$ cat config.mk
export PLATFORM = asap7
export DESIGN_NAME = mdu_ctrl_flat
export DESIGN_NICKNAME = d
export VERILOG_FILES = /design/src/rtl/mdu_ctrl_if.sv /design/src/rtl/mdu_ctrl.sv /design/src/flat_wrapper.sv
export SDC_FILE = /design/constraint.sdc
export NUM_CORES = 1
export LEC_CHECK = 0
export BUFFER_PORTS_ARGS = -buffer_cell BUFx2_ASAP7_75t_R
export CORE_MARGIN = 1.2
export CORE_UTILIZATION = 35
export CORNER = WC
export DETAILED_ROUTE_END_ITERATION = 7
export PLACE_DENSITY = 0.69
export SYNTH_ARGS = -nofsm -noshare
export SYNTH_HDL_FRONTEND = slang
export SYNTH_SLANG_ARGS = --single-unit
export TNS_END_PERCENT = 20
$ cat constraint.sdc
# times in ps, capacitances in fF
create_clock -name clk -period 601 [get_ports clk]
set_input_delay 90.15 -clock clk [delete_from_list [all_inputs] [get_ports clk]]
set_output_delay 90.15 -clock clk [all_outputs]
set_load 0.5 [all_outputs]
$ cat src/rtl/mdu_ctrl_if.sv
// Request/response handshake between the EXU issue stage and the M-extension
// sequencer. The issuer drives the request and accepts the result; the
// controller does the reverse.
interface mdu_ctrl_if;
   logic        in_valid;
   logic        in_ready;
   logic [2:0]  in_op;
   logic        in_word;
   logic [63:0] in_src1;
   logic [63:0] in_src2;
   logic        out_valid;
   logic        out_ready;
   logic [63:0] out_result;

   modport master (
      output in_valid, in_op, in_word, in_src1, in_src2, out_ready,
      input  in_ready, out_valid, out_result
   );

   modport slave (
      input  in_valid, in_op, in_word, in_src1, in_src2, out_ready,
      output in_ready, out_valid, out_result
   );
endinterface

$ cat src/rtl/mdu_ctrl.sv
// Multi-cycle sequencer for the combinational RV64M mac datapath. Holds
// operands and a one-hot op strobe stable for MUL_LAT/DIV_LAT cycles (the
// divider is a multicycle path), then registers the *W-shaped result.
//
// state  | meaning
// -------+-----------------------------------------------------------
// S_IDLE | waiting for a request; in_ready unless flushing
// S_EXEC | mac inputs held; counter runs down to 0, result captured at 0
// S_DONE | out_valid high until out_ready (or flush)
module mdu_ctrl #(
   parameter int MUL_LAT = 2,
   parameter int DIV_LAT = 8
) (
   input  logic        clk,
   input  logic        rst_n,
   mdu_ctrl_if.slave   io,
   input  logic        flush,
   output logic        busy,
   output logic        mac_mul,
   output logic        mac_mulh,
   output logic        mac_mulhu,
   output logic        mac_mulhsu,
   output logic        mac_div,
   output logic        mac_divu,
   output logic        mac_rem,
   output logic        mac_remu,
   output logic [63:0] mac_src1,
   output logic [63:0] mac_src2,
   input  logic [63:0] mac_result
);

   localparam int MAX_LAT = (MUL_LAT > DIV_LAT) ? MUL_LAT : DIV_LAT;
   localparam int CNT_W   = $clog2(MAX_LAT + 1);

   typedef enum logic [1:0] {S_IDLE, S_EXEC, S_DONE} state_t;

   state_t             state_q, state_d;
   logic [CNT_W-1:0]   cnt_q;
   logic [2:0]         op_q;
   logic               word_q;
   logic               accept;
   logic               capture;
   logic [63:0]        sh_src1, sh_src2;
   logic [63:0]        sh_result;

   assign busy         = (state_q != S_IDLE);
   assign io.out_valid = (state_q == S_DONE);
   assign capture      = (state_q == S_EXEC) && (cnt_q == '0) && !flush;

   // Next-state and input handshake; flush overrides every transition.
   always_comb begin
      state_d     = state_q;
      io.in_ready = 1'b0;
      accept      = 1'b0;
      case (state_q)
         S_IDLE: begin
            io.in_ready = ~flush;
            if (io.in_valid && !flush) begin
               accept  = 1'b1;
               state_d = S_EXEC;
            end
         end
         S_EXEC: if (cnt_q == '0) state_d = S_DONE;
         S_DONE: if (io.out_ready) state_d = S_IDLE;
         default: state_d = S_IDLE;
      endcase
      if (flush) state_d = S_IDLE;
   end

   // *W operand shaping: signed div/rem sign-extend, unsigned zero-extend,
   // mulw and the high-half multiplies pass through.
   always_comb begin
      sh_src1 = io.in_src1;
      sh_src2 = io.in_src2;
      if (io.in_word && io.in_op[2]) begin
         if (io.in_op[0]) begin
            sh_src1 = {32'h0, io.in_src1[31:0]};
            sh_src2 = {32'h0, io.in_src2[31:0]};
         end else begin
            sh_src1 = {{32{io.in_src1[31]}}, io.in_src1[31:0]};
            sh_src2 = {{32{io.in_src2[31]}}, io.in_src2[31:0]};
         end
      end
   end

   // *W result shaping applies to mul and all divide ops, never to mulh*.
   always_comb begin
      sh_result = mac_result;
      if (word_q && (op_q == 3'd0 || op_q[2]))
         sh_result = {{32{mac_result[31]}}, mac_result[31:0]};
   end

   // One-hot strobes only while executing.
   always_comb begin
      mac_mul    = 1'b0;
      mac_mulh   = 1'b0;
      mac_mulhu  = 1'b0;
      mac_mulhsu = 1'b0;
      mac_div    = 1'b0;
      mac_divu   = 1'b0;
      mac_rem    = 1'b0;
      mac_remu   = 1'b0;
      if (state_q == S_EXEC) begin
         case (op_q)
            3'd0: mac_mul    = 1'b1;
            3'd1: mac_mulh   = 1'b1;
            3'd2: mac_mulhu  = 1'b1;
            3'd3: mac_mulhsu = 1'b1;
            3'd4: mac_div    = 1'b1;
            3'd5: mac_divu   = 1'b1;
            3'd6: mac_rem    = 1'b1;
            default: mac_remu = 1'b1;
         endcase
      end
   end

   // State, counter, latched request and result registers.
   always_ff @(posedge clk) begin
      if (!rst_n) begin
         state_q       <= S_IDLE;
         cnt_q         <= '0;
         op_q          <= 3'd0;
         word_q        <= 1'b0;
         mac_src1      <= '0;
         mac_src2      <= '0;
         io.out_result <= '0;
      end else begin
         state_q <= state_d;
         if (accept) begin
            op_q     <= io.in_op;
            word_q   <= io.in_word;
            mac_src1 <= sh_src1;
            mac_src2 <= sh_src2;
            cnt_q    <= io.in_op[2] ? CNT_W'(DIV_LAT - 1) : CNT_W'(MUL_LAT - 1);
         end else if (state_q == S_EXEC && cnt_q != '0) begin
            cnt_q <= cnt_q - 1'b1;
         end
         if (capture) io.out_result <= sh_result;
      end
   end

endmodule

$ cat src/flat_wrapper.sv
// flat-port wrapper written by rule: the top's interface ports become plain ports
module mdu_ctrl_flat 
#(
   parameter int MUL_LAT = 2,
   parameter int DIV_LAT = 8
)
  (clk, rst_n, flush, busy, mac_mul, mac_mulh, mac_mulhu, mac_mulhsu, mac_div, mac_divu, mac_rem, mac_remu, mac_src1, mac_src2, mac_result, io_in_valid, io_in_op, io_in_word, io_in_src1, io_in_src2, io_out_ready, io_in_ready, io_out_valid, io_out_result);
  mdu_ctrl_if io_i ();
  input  logic clk;
  input  logic rst_n;
  input  logic flush;
  output logic busy;
  output logic mac_mul;
  output logic mac_mulh;
  output logic mac_mulhu;
  output logic mac_mulhsu;
  output logic mac_div;
  output logic mac_divu;
  output logic mac_rem;
  output logic mac_remu;
  output logic [63:0] mac_src1;
  output logic [63:0] mac_src2;
  input  logic [63:0] mac_result;
  input wire logic [$bits(io_i.in_valid)-1:0] io_in_valid;
  input wire logic [$bits(io_i.in_op)-1:0] io_in_op;
  input wire logic [$bits(io_i.in_word)-1:0] io_in_word;
  input wire logic [$bits(io_i.in_src1)-1:0] io_in_src1;
  input wire logic [$bits(io_i.in_src2)-1:0] io_in_src2;
  input wire logic [$bits(io_i.out_ready)-1:0] io_out_ready;
  output wire logic [$bits(io_i.in_ready)-1:0] io_in_ready;
  output wire logic [$bits(io_i.out_valid)-1:0] io_out_valid;
  output wire logic [$bits(io_i.out_result)-1:0] io_out_result;
  assign io_i.in_valid = io_in_valid;
  assign io_i.in_op = io_in_op;
  assign io_i.in_word = io_in_word;
  assign io_i.in_src1 = io_in_src1;
  assign io_i.in_src2 = io_in_src2;
  assign io_i.out_ready = io_out_ready;
  assign io_in_ready = io_i.in_ready;
  assign io_out_valid = io_i.out_valid;
  assign io_out_result = io_i.out_result;
  mdu_ctrl #(.MUL_LAT(MUL_LAT), .DIV_LAT(DIV_LAT)) u_core (.clk(clk), .rst_n(rst_n), .io(io_i), .flush(flush), .busy(busy), .mac_mul(mac_mul), .mac_mulh(mac_mulh), .mac_mulhu(mac_mulhu), .mac_mulhsu(mac_mulhsu), .mac_div(mac_div), .mac_divu(mac_divu), .mac_rem(mac_rem), .mac_remu(mac_remu), .mac_src1(mac_src1), .mac_src2(mac_src2), .mac_result(mac_result));
endmodule
==> results of run 1 <==
## final cells by class
class / count / area share
Multi-Input combinational cell: 535 / 0.3128
Clock buffer: 45 / 0.03712
Inverter: 204 / 0.05267
Tap cell: 146 / 0.02509
Timing Repair Buffer: 518 / 0.2252
Sequential cell: 202 / 0.3471
## repair_timing
item | in CTS | in global routing
endpoints found under the setup margin | 0 | 0
hold buffers | 37 | 57
endpoints found under the hold margin | 38 | 57
## worst max path at each step
| stage | slack, ps | end | cells after the start |
|---|---|---|---|
| global route | 35 | mac_remu | 5 |
| floorplan | 183 | u_core.io.out_result[33]$_SDFFE_PN0P_ | 7 |
| CTS | 58 | mac_remu | 5 |
| finish | 63 | mac_remu | 5 |
| detailed placement | 122 | u_core.mac_src1[48]$_SDFFE_PN0P_ | 6 |
| global placement | 132 | u_core.mac_src1[51]$_SDFFE_PN0P_ | 6 |
## per-stage QoR
stage | total power [mW] | instances | instance area (µm²) | hold WS (ps) | setup WS (ps)
after global placement | 0.4706 | 1511 | 156.5 | 102.8 | 131.7
after detailed placement | 0.4711 | 1511 | 156.5 | 99.71 | 122.3
final | 0.7286 | 1650 | 169.7 | 12.98 | 62.70
after floorplan | 0.4409 | 1154 | 139.7 | 95.63 | 182.6
after CTS | 0.7285 | 1593 | 165.5 | 0.9477 | 57.59
after global routing | 0.7519 | 1650 | 169.7 | -0.6167 | 34.59
## critical path, stage by stage, from the launching register on
cell and delay [ps]:
DFFHQNx1 115, INVx1 49, NAND2x1 29, OR4x1 62, INVx1 20, BUFx2 29
## where the power goes
group          switching, mW  internal [mW]
sequential           0.00588          0.336
combinational         0.0499         0.0751
clock                  0.111          0.148
## cells in the mapped netlist, drive strengths merged
cell	instances	share of area
OR3	2	0.0013
OR4	4	0.0030
AND4	6	0.0044
AND3	9	0.0056
AO22	1	0.00094
XOR2	1	0.0011
OAI22	1	0.0010
OA211	132	0.11
NOR2	3	0.0019
DFFHQN	202	0.42
BUF	213	0.13
NAND2	12	0.0079
OA21	129	0.094
AND2	100	0.063
OR2	63	0.039
INV	204	0.064
OAI21	1	0.00083
AND5	1	0.00083
AOI211	1	0.0013
AO21	69	0.043
## cells in the final DEF, fill, tap and decap left out, types with 2 or more instances in the layout
cell type and instances:
OR3x1 2, BUFx2 516, AO21x1 69, NAND2x1 11, BUFx6f 3, BUFx4f 8, OR4x1 3, AND4x1 6
OA21x2 129, AND2x2 100, AND3x1 9, DFFHQNx1 202, INVx1 203, BUFx5 4, NOR2x1 3, BUFx8 24
BUFx3 4, OA211x2 132, BUFx4 3, OR2x2 63
## metal layers
| layer | vias up | GRT usage | wire [µm] |
|---|---|---|---|
| M5 | 4 | 0.04018 | 293 |
| M4 | 266 | 0.04865 | 496 |
| M7 | - | 0 | 0 |
| M1 | 4229 | - | - |
| M2 | 5451 | 0.1734 | 1278 |
| M6 | 4 | 0 | 0 |
| M3 | 777 | 0.1382 | 1471 |
## cell families (layout without fill, tap and decap cells)
group,count (synthesis),count (layout)
AOI/OAI and AO/OA,334,334
xor gates and xnor gates,1,1
buffers and inverters,417,767
DFF,202,202
and+or+nand+nor,200,200
## flip-flops by register name (all words and copies together) (netlist names)
register              count
u_core.cnt_q              4
u_core.io.out_result     64
u_core.mac_src1          64
u_core.mac_src2          64
u_core.op_q               3
u_core.state_q            2
u_core.word_q             1
==> key figures, run 1 <==
Place
  • Post-DP HPWL: 2557 µm
  • Final RePlAce weighted congestion: 0.5525
  • Port Buffers: 403

Detailed routing
  • Vias: 10730
  • Drt drc: 0
  • Routed WL per cell: 2.145 µm
  • DRT antenna net count: 0
  • Pre-antenna DRT Iters: 4
  • 1st-iter DRT viols: 272
  • Drt total wl: 3540 µm
  • Via density: 6.504

STA
  • Number of hold violations in the final report: 0
  • Fmax: 1858 MHz
  • Part of the cycle the worst path needs: 0.8957
  • Slew @ Worst Pin: 264.8 ps
  • TNS Setup: 0 ps
  • Slew Limit Headroom: 0.1726
  • Minimum clock period: 538.3 ps
  • Post-Route Skew: 12.45 ps
  • Final slew viol count: 0
  • Final setup viols: 0
  • RSZ-0062 raised after global routing: no

Synth
  • Synth cell types: 25
  • Mapped Area: 139.7 µm²
  • Synth Net Count: 1355
  • Yosys Warn Count: 1
  • Synth Area per Inst: 0.1210 µm²
  • Simple-gate share of the synthesized area: 0.1270
  • Compound-Gate Fraction of Synth Area: 0.2517
  • Main combinational cell family by area after synthesis: compound AO/OA/AOI/OAI gates
  • Adder-Cell Fraction of Synth Area: 0
  • Synth Register Bits: 202
  • Xor/xnor share of the synthesized area: 0.001148
  • Post-synthesis instance total: 1154
  • Register area share after synthesis: 0.4217

Power and ir drop
  • Max VDD drop: 1.555 mV
  • Pleak: 2344 nW
  • Power per standard cell area: 4294 nW/µm²

Worst setup path
  • R2R Setup Slk: 129 ps
  • Crit. End Element: primary output
  • Largest fanout on the critical path: 7
  • Worst Path Required: 511 ps
  • Setup CP Type: reg -> out
  • Worst Setup SP: u_core.state_q[0]$_SDFFE_PP0P_
  • Worst r2r path cells: 5
  • Reg2Reg Launch Point: u_core.state_q[0]$_SDFFE_PP0P_
  • Critical path launch point type: flop
  • Worst EP arrival: 448 ps
  • R2R Path End: u_core.io.out_result[3]$_SDFFE_PN0P_

Die
  • DIE WIDTH: 22.38 µm
  • Rows: 73
  • DIE AREA: 500.7 µm²
  • Height of the die: 22.38 µm
  • I/O pins: 404
  • Core box area: 392.7 µm²
  • Initial Util: 0.3557

CTS
  • Resized Gates After CTS: 0
  • Setup Buffers After CTS: 0
  • H-Tree Depth: 1
  • CTS Buf Count: 26
  • CTS clk-pin slew, worst paths: 23 ps
  • CTS tree: done
  • Bufs on Longest Clock Path: 3
  • Worst-skew pair later-pin latency: 144 ps
  • Clk sinks: 202
  • Root Driver: BUFx4

Hold path
  • Hold Path Stages: 3
  • Hold endpoint: u_core.mac_src1[63]$_SDFFE_PN0P_
  • HP Start: io_in_src1[63]
  • Hold WC Path Type: in -> reg

Layout
  • Ant. Diodes: 0
  • Reg area: 58.90 µm²
  • Multi-input logic area: 53.07 µm²
  • Final Util: 0.4320
  • Fillers: 1879
  • Final #Nets: 1688
  • Syn-to-layout area delta: 21.47%
  • Layout cell share with drive strength beyond 1: 0.6589

GRT
  • GR Overflow Total: 0
  • Vias in the first global route: 10030
  • First-pass GRT wire length: 5278 µm
  • Total GRT Usage: 0.08051
  • Largest net degree at the start of global routing: 82

Status
  • Status: finished clean

Run
  • Max cap viols: 0
(Power assumes the default switching activity.)
==> run 2: changes to the inputs <==
--- a/config.mk
+++ b/config.mk
@@ -6,7 +6,7 @@
 export NUM_CORES = 1
 export LEC_CHECK = 0
 export BUFFER_PORTS_ARGS = -buffer_cell BUFx2_ASAP7_75t_R
-export CORE_MARGIN = 1.2
+export CORE_MARGIN = 0.75
 export CORE_UTILIZATION = 35
 export CORNER = WC
 export DETAILED_ROUTE_END_ITERATION = 7
==> run 2 against run 1 <==
  * Non-clock buffer count up 7
  * Utilization rose by 0.17 points
  * Sequential power is essentially flat
  * Clock power rose by 2%
  * Final area increased by 0.40%
  * First-iteration DRC count down 22%
  * Via count up 0.63%
==> key figures, run 2 (synthesis gave the netlist of run 1 again) <==
Place
  • Post-DP HPWL: 2397 µm (was 2557 µm)
  • Pre-CTS setup slack: 128.5 ps (was 122.3 ps)
  • Area post-placement: 156.2 µm² (was 156.5 µm²)
  • Final RePlAce weighted congestion: 0.5552 (was 0.5525)
  • Inst Count DP: 1509 (was 1511)
  • Port Buffers: 403 (unchanged)

CTS
  • CTS clk-pin slew, worst paths: 23 ps (about the same)
  • CTS Buf Count: 27 (was 26)
  • Worst-skew pair later-pin latency: 146 ps (was 144 ps)
  • Hold buffer count at cts: 58 (was 37)
  • CTS tree: done (unchanged)
  • Setup Buffers After CTS: 0 (unchanged)
  • Resized Gates After CTS: 0 (unchanged)
  • H-Tree Depth: 1 (unchanged)
  • Clk sinks: 202 (unchanged)
  • Root Driver: BUFx4 (unchanged)
  • Bufs on Longest Clock Path: 3 (unchanged)

Die
  • Core box area: 392.7 µm² (unchanged)
  • DIE WIDTH: 21.48 µm (was 22.38 µm)
  • Height of the die: 21.48 µm (was 22.38 µm)
  • Rows: 73 (unchanged)
  • Initial Util: 0.3557 (unchanged)
  • I/O pins: 404 (unchanged)
  • DIE AREA: 461.3 µm² (was 500.7 µm²)

Worst setup path
  • Worst EP arrival: 453 ps (was 448 ps)
  • Slowest cell on crit path: DFFHQNx1 (unchanged)
  • Crit. End Element: primary output (unchanged)
  • Worst path max stage delay: 117 ps (was 115 ps)
  • Worst Path Required: 511 ps (about the same)
  • Critical path launch point type: flop (unchanged)
  • Largest fanout on the critical path: 7 (unchanged)
  • Worst Setup SP: u_core.state_q[0]$_SDFFE_PP0P_ (unchanged)
  • Setup CP Type: reg -> out (unchanged)
  • Worst r2r path cells: 5 (unchanged)
  • R2R Setup Slk: 123 ps (was 129 ps)
  • Reg2Reg Launch Point: u_core.state_q[0]$_SDFFE_PP0P_ (unchanged)
  • R2R Path End: u_core.io.out_result[15]$_SDFFE_PN0P_ (was u_core.io.out_result[3]$_SDFFE_PN0P_)
  • CP cell instances: INVx1, NAND2x1, NOR2x1, AND3x1, BUFx2 (was INVx1, NAND2x1, OR4x1, INVx1, BUFx2)

Layout
  • Final #Nets: 1696 (was 1688)
  • Post-route insts no fill: 1659 (was 1650)
  • Commonest non-fill, non-tap cell in the layout: BUFx2 (unchanged)
  • Most frequent cells in the layout: BUFx2 (524), INVx1 (203), DFFHQNx1 (202) (was BUFx2 (516), INVx1 (203), DFFHQNx1 (202))
  • Fillers: 1926 (was 1879)
  • Largest regs: u_core.io.out_result x64, u_core.mac_src1 x64, u_core.mac_src2 x64 (unchanged)
  • Reg area: 58.90 µm² (unchanged)
  • Ant. Diodes: 0 (unchanged)
  • Layout cell share with drive strength beyond 1: 0.6609 (was 0.6589)
  • Final Util: 0.4338 (was 0.4320)
  • Fin area: 170.4 µm² (was 169.7 µm²)
  • Multi-input logic area: 53.07 µm² (unchanged)
  • Syn-to-layout area delta: 21.96% (was 21.47%)

GRT
  • GR Overflow Total: 0 (unchanged)
  • Largest net degree at the start of global routing: 96 (was 82)
  • Vias in the first global route: 10030 (about the same)
  • Total GRT Usage: 0.08487 (was 0.08051)
  • First-pass GRT wire length: 5110 µm (was 5278 µm)

STA
  • Minimum clock period: 542.7 ps (was 538.3 ps)
  • Post-Route Skew: 12.82 ps (was 12.45 ps)
  • Number of hold violations in the final report: 0 (unchanged)
  • Part of the cycle the worst path needs: 0.9030 (was 0.8957)
  • Slew @ Worst Pin: 245.2 ps (was 264.8 ps)
  • RSZ-0062 raised after global routing: no (unchanged)
  • TNS Setup: 0 ps (unchanged)
  • Fmax: 1843 MHz (was 1858 MHz)
  • Final setup viols: 0 (unchanged)
  • Slack of the critical path: 58.30 ps (was 62.70 ps)
  • Final slew viol count: 0 (unchanged)
  • WHS: 20.13 ps (was 12.98 ps)
  • Slew Limit Headroom: 0.2337 (was 0.1726)

Detailed routing
  • DRT antenna net count: 0 (unchanged)
  • Vias: 10800 (was 10730)
  • Via density: 6.509 (was 6.504)
  • Drt total wl: 3441 µm (was 3540 µm)
  • Drt drc: 0 (unchanged)
  • 1st-iter DRT viols: 212 (was 272)
  • Routed WL per cell: 2.074 µm (was 2.145 µm)
  • Pre-antenna DRT Iters: 4 (unchanged)

Hold path
  • Hold Path Stages: 3 (unchanged)
  • Hold endpoint: u_core.io.out_result[19]$_SDFFE_PN0P_ (was u_core.mac_src1[63]$_SDFFE_PN0P_)
  • Hold WC Path Type: in -> reg (unchanged)
  • HP Start: mac_result[19] (was io_in_src1[63])

Power and ir drop
  • Design Power: 732.1 µW (was 728.6 µW)
  • Max VDD drop: 1.235 mV (was 1.555 mV)
  • Power per standard cell area: 4297 nW/µm² (was 4294 nW/µm²)
  • Pleak: 2352 nW (was 2344 nW)

Status
  • Status: finished clean (unchanged)

Run
  • Max cap viols: 0 (unchanged)
==> run 2: cell count changes in the layout (fill, tap and decap cells not counted), sizes merged <==
cell and change:
BUF +6, INV +3
==> run 2: worst max path at each step <==
stage	endpoint	slack (ps)	depth (start not counted)
3_3_place_gp	u_core.io.out_result[17]$_SDFFE_PN0P_	131	5
2_1_floorplan	u_core.io.out_result[33]$_SDFFE_PN0P_	183	7
3_5_place_dp	u_core.io.out_result[25]$_SDFFE_PN0P_	128	5
4_1_cts	mac_remu	50	5
5_1_grt	mac_remu	33	5
6_report	mac_rem	58	5
==> run 2: layer usage <==
metal  global-route usage  routed length, µm  up-vias
M1                      -                  -     4246
M5                0.03548                242        2
M7                      0                  0        -
M2                 0.1868               1248     5483
M6                      0                  0        0
M4                0.04891                501      259
M3                 0.1497               1447      809
==> run 2: critical path, delay by kind of cell, from the launching register on <==
family | cells | cell delay, ps
simple gates | 3 | 112
buf+inv | 2 | 78
flops | 1 | 117
==> run 2: power breakdown <==
group	total (mW)	internal, mW	leakage, nW	switching (mW)
combinational	0.127	0.0754	1700	0.0498
sequential	0.343	0.336	540	0.00582
clock	0.263	0.147	113	0.115
total	0.732	0.559	2350	0.171
==> run 2: area by class of cell <==
| type | count | share of cell area |
|---|---|---|
| inverters | 204 | 0.05246 |
| clock inverters | 3 | 0.001284 |
| clock buffers | 44 | 0.03629 |
| multi-input cells | 535 | 0.3115 |
| well taps | 146 | 0.02499 |
| repair buffers | 525 | 0.2277 |
| flip-flops and latches | 202 | 0.3457 |
==> run 3: changes to the inputs <==
--- a/config.mk
+++ b/config.mk
@@ -5,12 +5,14 @@
 export SDC_FILE = /design/constraint.sdc
 export NUM_CORES = 1
 export LEC_CHECK = 0
+export ABC_AREA = 1
 export BUFFER_PORTS_ARGS = -buffer_cell BUFx2_ASAP7_75t_R
 export CORE_MARGIN = 0.75
 export CORE_UTILIZATION = 35
 export CORNER = WC
+export CTS_CLUSTER_SIZE = 8
 export DETAILED_ROUTE_END_ITERATION = 7
-export PLACE_DENSITY = 0.69
+export PLACE_DENSITY = 0.68
 export SYNTH_ARGS = -nofsm -noshare
 export SYNTH_HDL_FRONTEND = slang
 export SYNTH_SLANG_ARGS = --single-unit
==> run 3 against run 2 <==
  * Sequential power is 1% higher
  * Largest power group unchanged
  * Critical path type unchanged
  * Clock-buffer cell count decreased by 10
  * Register-to-register slack got worse by 3 ps
  * Worst setup slack improved by 3.3 ps
==> key figures, run 3 <==
Status
  • Status: finished clean (unchanged)

Worst setup path
  • Critical path launch point type: flop (unchanged)
  • Worst EP arrival: 449 ps (was 453 ps)
  • Slowest cell on crit path: DFFHQNx1 (unchanged)
  • Worst Setup SP: u_core.state_q[0]$_SDFFE_PP0P_ (unchanged)
  • R2R Setup Slk: 120 ps (was 123 ps)
  • Setup CP Type: reg -> out (unchanged)
  • Crit. End Element: primary output (unchanged)
  • R2R Path End: u_core.mac_src2[24]$_SDFFE_PN0P_ (was u_core.io.out_result[15]$_SDFFE_PN0P_)
  • Crit. path cell count: 4 (was 5)
  • Worst Path Required: 511 ps (about the same)
  • Worst Setup EP: mac_remu (was mac_rem)
  • Reg2Reg Launch Point: u_core.state_q[1]$_SDFFE_PP0P_ (was u_core.state_q[0]$_SDFFE_PP0P_)
  • Buf/Inv on CP: 2 (unchanged)
  • Most frequent CP cell: AND3x1
  • Largest fanout on the critical path: 4 (was 7)
  • Delay-heaviest family, CP: simple AND/OR/NAND/NOR gates (was flip-flops)
  • CP cell instances: INVx1, AND3x1, AND3x1, BUFx2 (was INVx1, NAND2x1, NOR2x1, AND3x1, BUFx2)
  • Worst path max stage delay: 105 ps (was 117 ps)
  • Worst r2r path cells: 6 (was 5)

Die
  • Core box area: 403.5 µm² (was 392.7 µm²)
  • DIE WIDTH: 21.75 µm (was 21.48 µm)
  • Initial Util: 0.3557 (about the same)
  • DIE AREA: 473.0 µm² (was 461.3 µm²)
  • Rows: 74 (was 73)
  • Height of the die: 21.75 µm (was 21.48 µm)
  • I/O pins: 404 (unchanged)

STA
  • Fmax: 1854 MHz (was 1843 MHz)
  • Post-Route Skew: 12.27 ps (was 12.82 ps)
  • TNS Setup: 0 ps (unchanged)
  • Part of the cycle the worst path needs: 0.8975 (was 0.9030)
  • Slew @ Worst Pin: 234.3 ps (was 245.2 ps)
  • Final slew viol count: 0 (unchanged)
  • Final setup viols: 0 (unchanged)
  • Number of hold violations in the final report: 0 (unchanged)
  • Slack of the critical path: 61.59 ps (was 58.30 ps)
  • RSZ-0062 raised after global routing: no (unchanged)
  • Slew Limit Headroom: 0.2678 (was 0.2337)
  • Minimum clock period: 539.4 ps (was 542.7 ps)

Synth
  • Synth Area per Inst: 0.1261 µm² (was 0.1210 µm²)
  • Area fraction of the dominant cell type after synthesis: 0.4104 (was 0.4217)
  • Synth top area cells: DFFHQNx1 (41%), AOI21x1 (19%), OAI21x1 (16%) (was DFFHQNx1 (42%), OA211x2 (11%), OA21x2 (9.4%))
  • Yosys Warn Count: 1 (unchanged)
  • Primary FF master, synth: DFFHQNx1 (unchanged)
  • Synth area leader: DFFHQNx1 (unchanged)
  • Synth cell types: 25 (unchanged)
  • Post-synthesis instance total: 1138 (was 1154)
  • Register area share after synthesis: 0.4104 (was 0.4217)
  • Mapped Area: 143.5 µm² (was 139.7 µm²)
  • Synth Register Bits: 202 (unchanged)
  • Top-count cell post-synth: INVx1 (unchanged)
  • Synth cell count leaders: INVx1 (271), AOI21x1 (229), DFFHQNx1 (202), OAI21x1 (199), AO21x1 (67) (was INVx1 (203), DFFHQNx1 (202), BUFx2 (142), OA211x2 (132), OA21x2 (129))
  • FFs w/ async S/R, synth: 0 (unchanged)
  • Synth Net Count: 1339 (was 1355)

Layout
  • Ant. Diodes: 0 (unchanged)
  • Final #Nets: 2063 (was 1696)
  • Multi-input logic area: 63.63 µm² (was 53.07 µm²)
  • Post-route insts no fill: 2013 (was 1659)
  • Fillers: 1834 (was 1926)
  • Reg area: 58.90 µm² (unchanged)
  • Commonest non-fill, non-tap cell in the layout: BUFx2 (unchanged)
  • Layout cell share with drive strength beyond 1: 0.4477 (was 0.6609)
  • Syn-to-layout area delta: 40.71% (was 21.96%)
  • Largest regs: u_core.io.out_result x64, u_core.mac_src1 x64, u_core.mac_src2 x64 (unchanged)
  • Most frequent cells in the layout: BUFx2 (764), INVx1 (267), AOI21x1 (229) (was BUFx2 (524), INVx1 (203), DFFHQNx1 (202))

Power and ir drop
  • Design Power: 749.9 µW (was 732.1 µW)
  • Max VDD drop: 1.313 mV (was 1.235 mV)
  • Pleak: 2470 nW (was 2352 nW)
  • Power per standard cell area: 3714 nW/µm² (was 4297 nW/µm²)

CTS
  • Resized Gates After CTS: 0 (unchanged)
  • Clk sinks: 202 (unchanged)
  • CTS Buf Count: 29 (was 27)
  • Bufs on Longest Clock Path: 3 (unchanged)
  • CTS tree: done (unchanged)
  • Worst-skew pair later-pin latency: 148 ps (was 146 ps)
  • CTS clk-pin slew, worst paths: 22 ps (was 23 ps)
  • H-Tree Depth: 1 (unchanged)
  • Root Driver: BUFx4 (unchanged)

Place
  • Pre-CTS setup slack: 144.9 ps (was 128.5 ps)
  • Final RePlAce weighted congestion: 0.5542 (was 0.5552)
  • Port Buffers: 403 (unchanged)
  • Post-DP HPWL: 2481 µm (was 2397 µm)
  • Inst Count DP: 1623 (was 1509)

Detailed routing
  • 1st-iter DRT viols: 183 (was 212)
  • Vias: 12400 (was 10800)
  • DRT antenna net count: 0 (unchanged)
  • Pre-antenna DRT Iters: 4 (unchanged)
  • Via density: 6.159 (was 6.509)
  • Routed WL per cell: 1.852 µm (was 2.074 µm)
  • Drt total wl: 3728 µm (was 3441 µm)
  • Drt drc: 0 (unchanged)

GRT
  • First-pass GRT wire length: 5898 µm (was 5110 µm)
  • GR Overflow Total: 0 (unchanged)
  • Largest net degree at the start of global routing: 57 (was 96)
  • Total GRT Usage: 0.09301 (was 0.08487)
  • Vias in the first global route: 12280 (was 10030)

Hold path
  • Hold WC Path Type: in -> reg (unchanged)

Run
  • Max cap viols: 0 (unchanged)
-- run 3: cell types whose count changed after synthesis, sizes merged, moves of 42 or more --
cell,change
NOR2,+42
OA21,-129
OR2,-63
AOI21,+229
OAI21,+198
BUF,-126
INV,+71
OA211,-132
AND2,-96
-- run 3: worst min-delay path by stage --
stage                                            endpoint                             start  slack, ps  cells past startpoint
floorplan                u_core.mac_src2[14]$_SDFFE_PN0P_  u_core.mac_src2[14]$_SDFFE_PN0P_         76                      1
global placement         u_core.mac_src1[23]$_SDFFE_PN0P_  u_core.mac_src1[23]$_SDFFE_PN0P_         77                      1
detailed placement       u_core.mac_src1[12]$_SDFFE_PN0P_  u_core.mac_src1[12]$_SDFFE_PN0P_         78                      1
CTS                      u_core.mac_src2[24]$_SDFFE_PN0P_                    io_in_src2[24]        0.1                      4
global route        u_core.io.out_result[31]$_SDFFE_PN0P_                    mac_result[31]          3                      4
finish              u_core.io.out_result[31]$_SDFFE_PN0P_                    mac_result[31]         11                      4
-- run 3: cell families (layout without fill, tap and decap cells) --
family                    after synthesis  after routing  share of synthesized area
xor gates and xnor gates                2              2                   0.002235
AOI/OAI and AO/OA                     497            497                     0.3915
DFF                                   202            202                     0.4104
and+or+nand+nor                        75             75                    0.04958
buffers and inverters                 362           1089                     0.1462
-- run 3: cell type report --
type                            count  share of cell area
Inverter                          275             0.06043
Tap cell                          148             0.02137
Sequential cell                   202              0.2917
Multi-Input combinational cell    574              0.3151
Clock buffer                       34             0.02606
Timing Repair Buffer              780              0.2853
-- run 3: per-stage QoR --
stage          cell area, µm²  hold WS, ps    util
3_5_place_dp            170.7        78.28  0.4231
3_3_place_gp            170.7        77.37  0.4231
4_1_cts                 199.9       0.1224  0.4954
6_report                201.9        10.78  0.5004
5_1_grt                 201.9        2.797  0.5004
2_1_floorplan           143.5        75.55       -
-- run 3: power by group --
| group | leakage [nW] | switching, mW | internal, mW | total [mW] |
|---|---|---|---|---|
| clock | 96.4 | 0.108 | 0.129 | 0.237 |
| sequential | 541 | 0.0109 | 0.337 | 0.348 |
| combinational | 1830 | 0.0821 | 0.0804 | 0.164 |
-- run 3: routing by layer --
layer	track usage	vias up	routed length, µm
M1	-	5017	-
M2	0.1955	6336	1295
M3	0.1890	803	1795
M4	0.04065	242	451
M5	0.02874	0	185
M6	0	0	0
M7	0	-	0
-- run 3: repair_timing --
action / in CTS / in global routing
endpoints found under the hold margin: 196 / 27
setup endpoints to repair: 0 / 0
hold buffers: 328 / 28
setup buffers: 0 / 0
-- run 3: worst min-delay path: cells and delay by family --
family                 cells  cell delay, ps
buffers and inverters      3              71
AO/OA/AOI/OAI              1              17
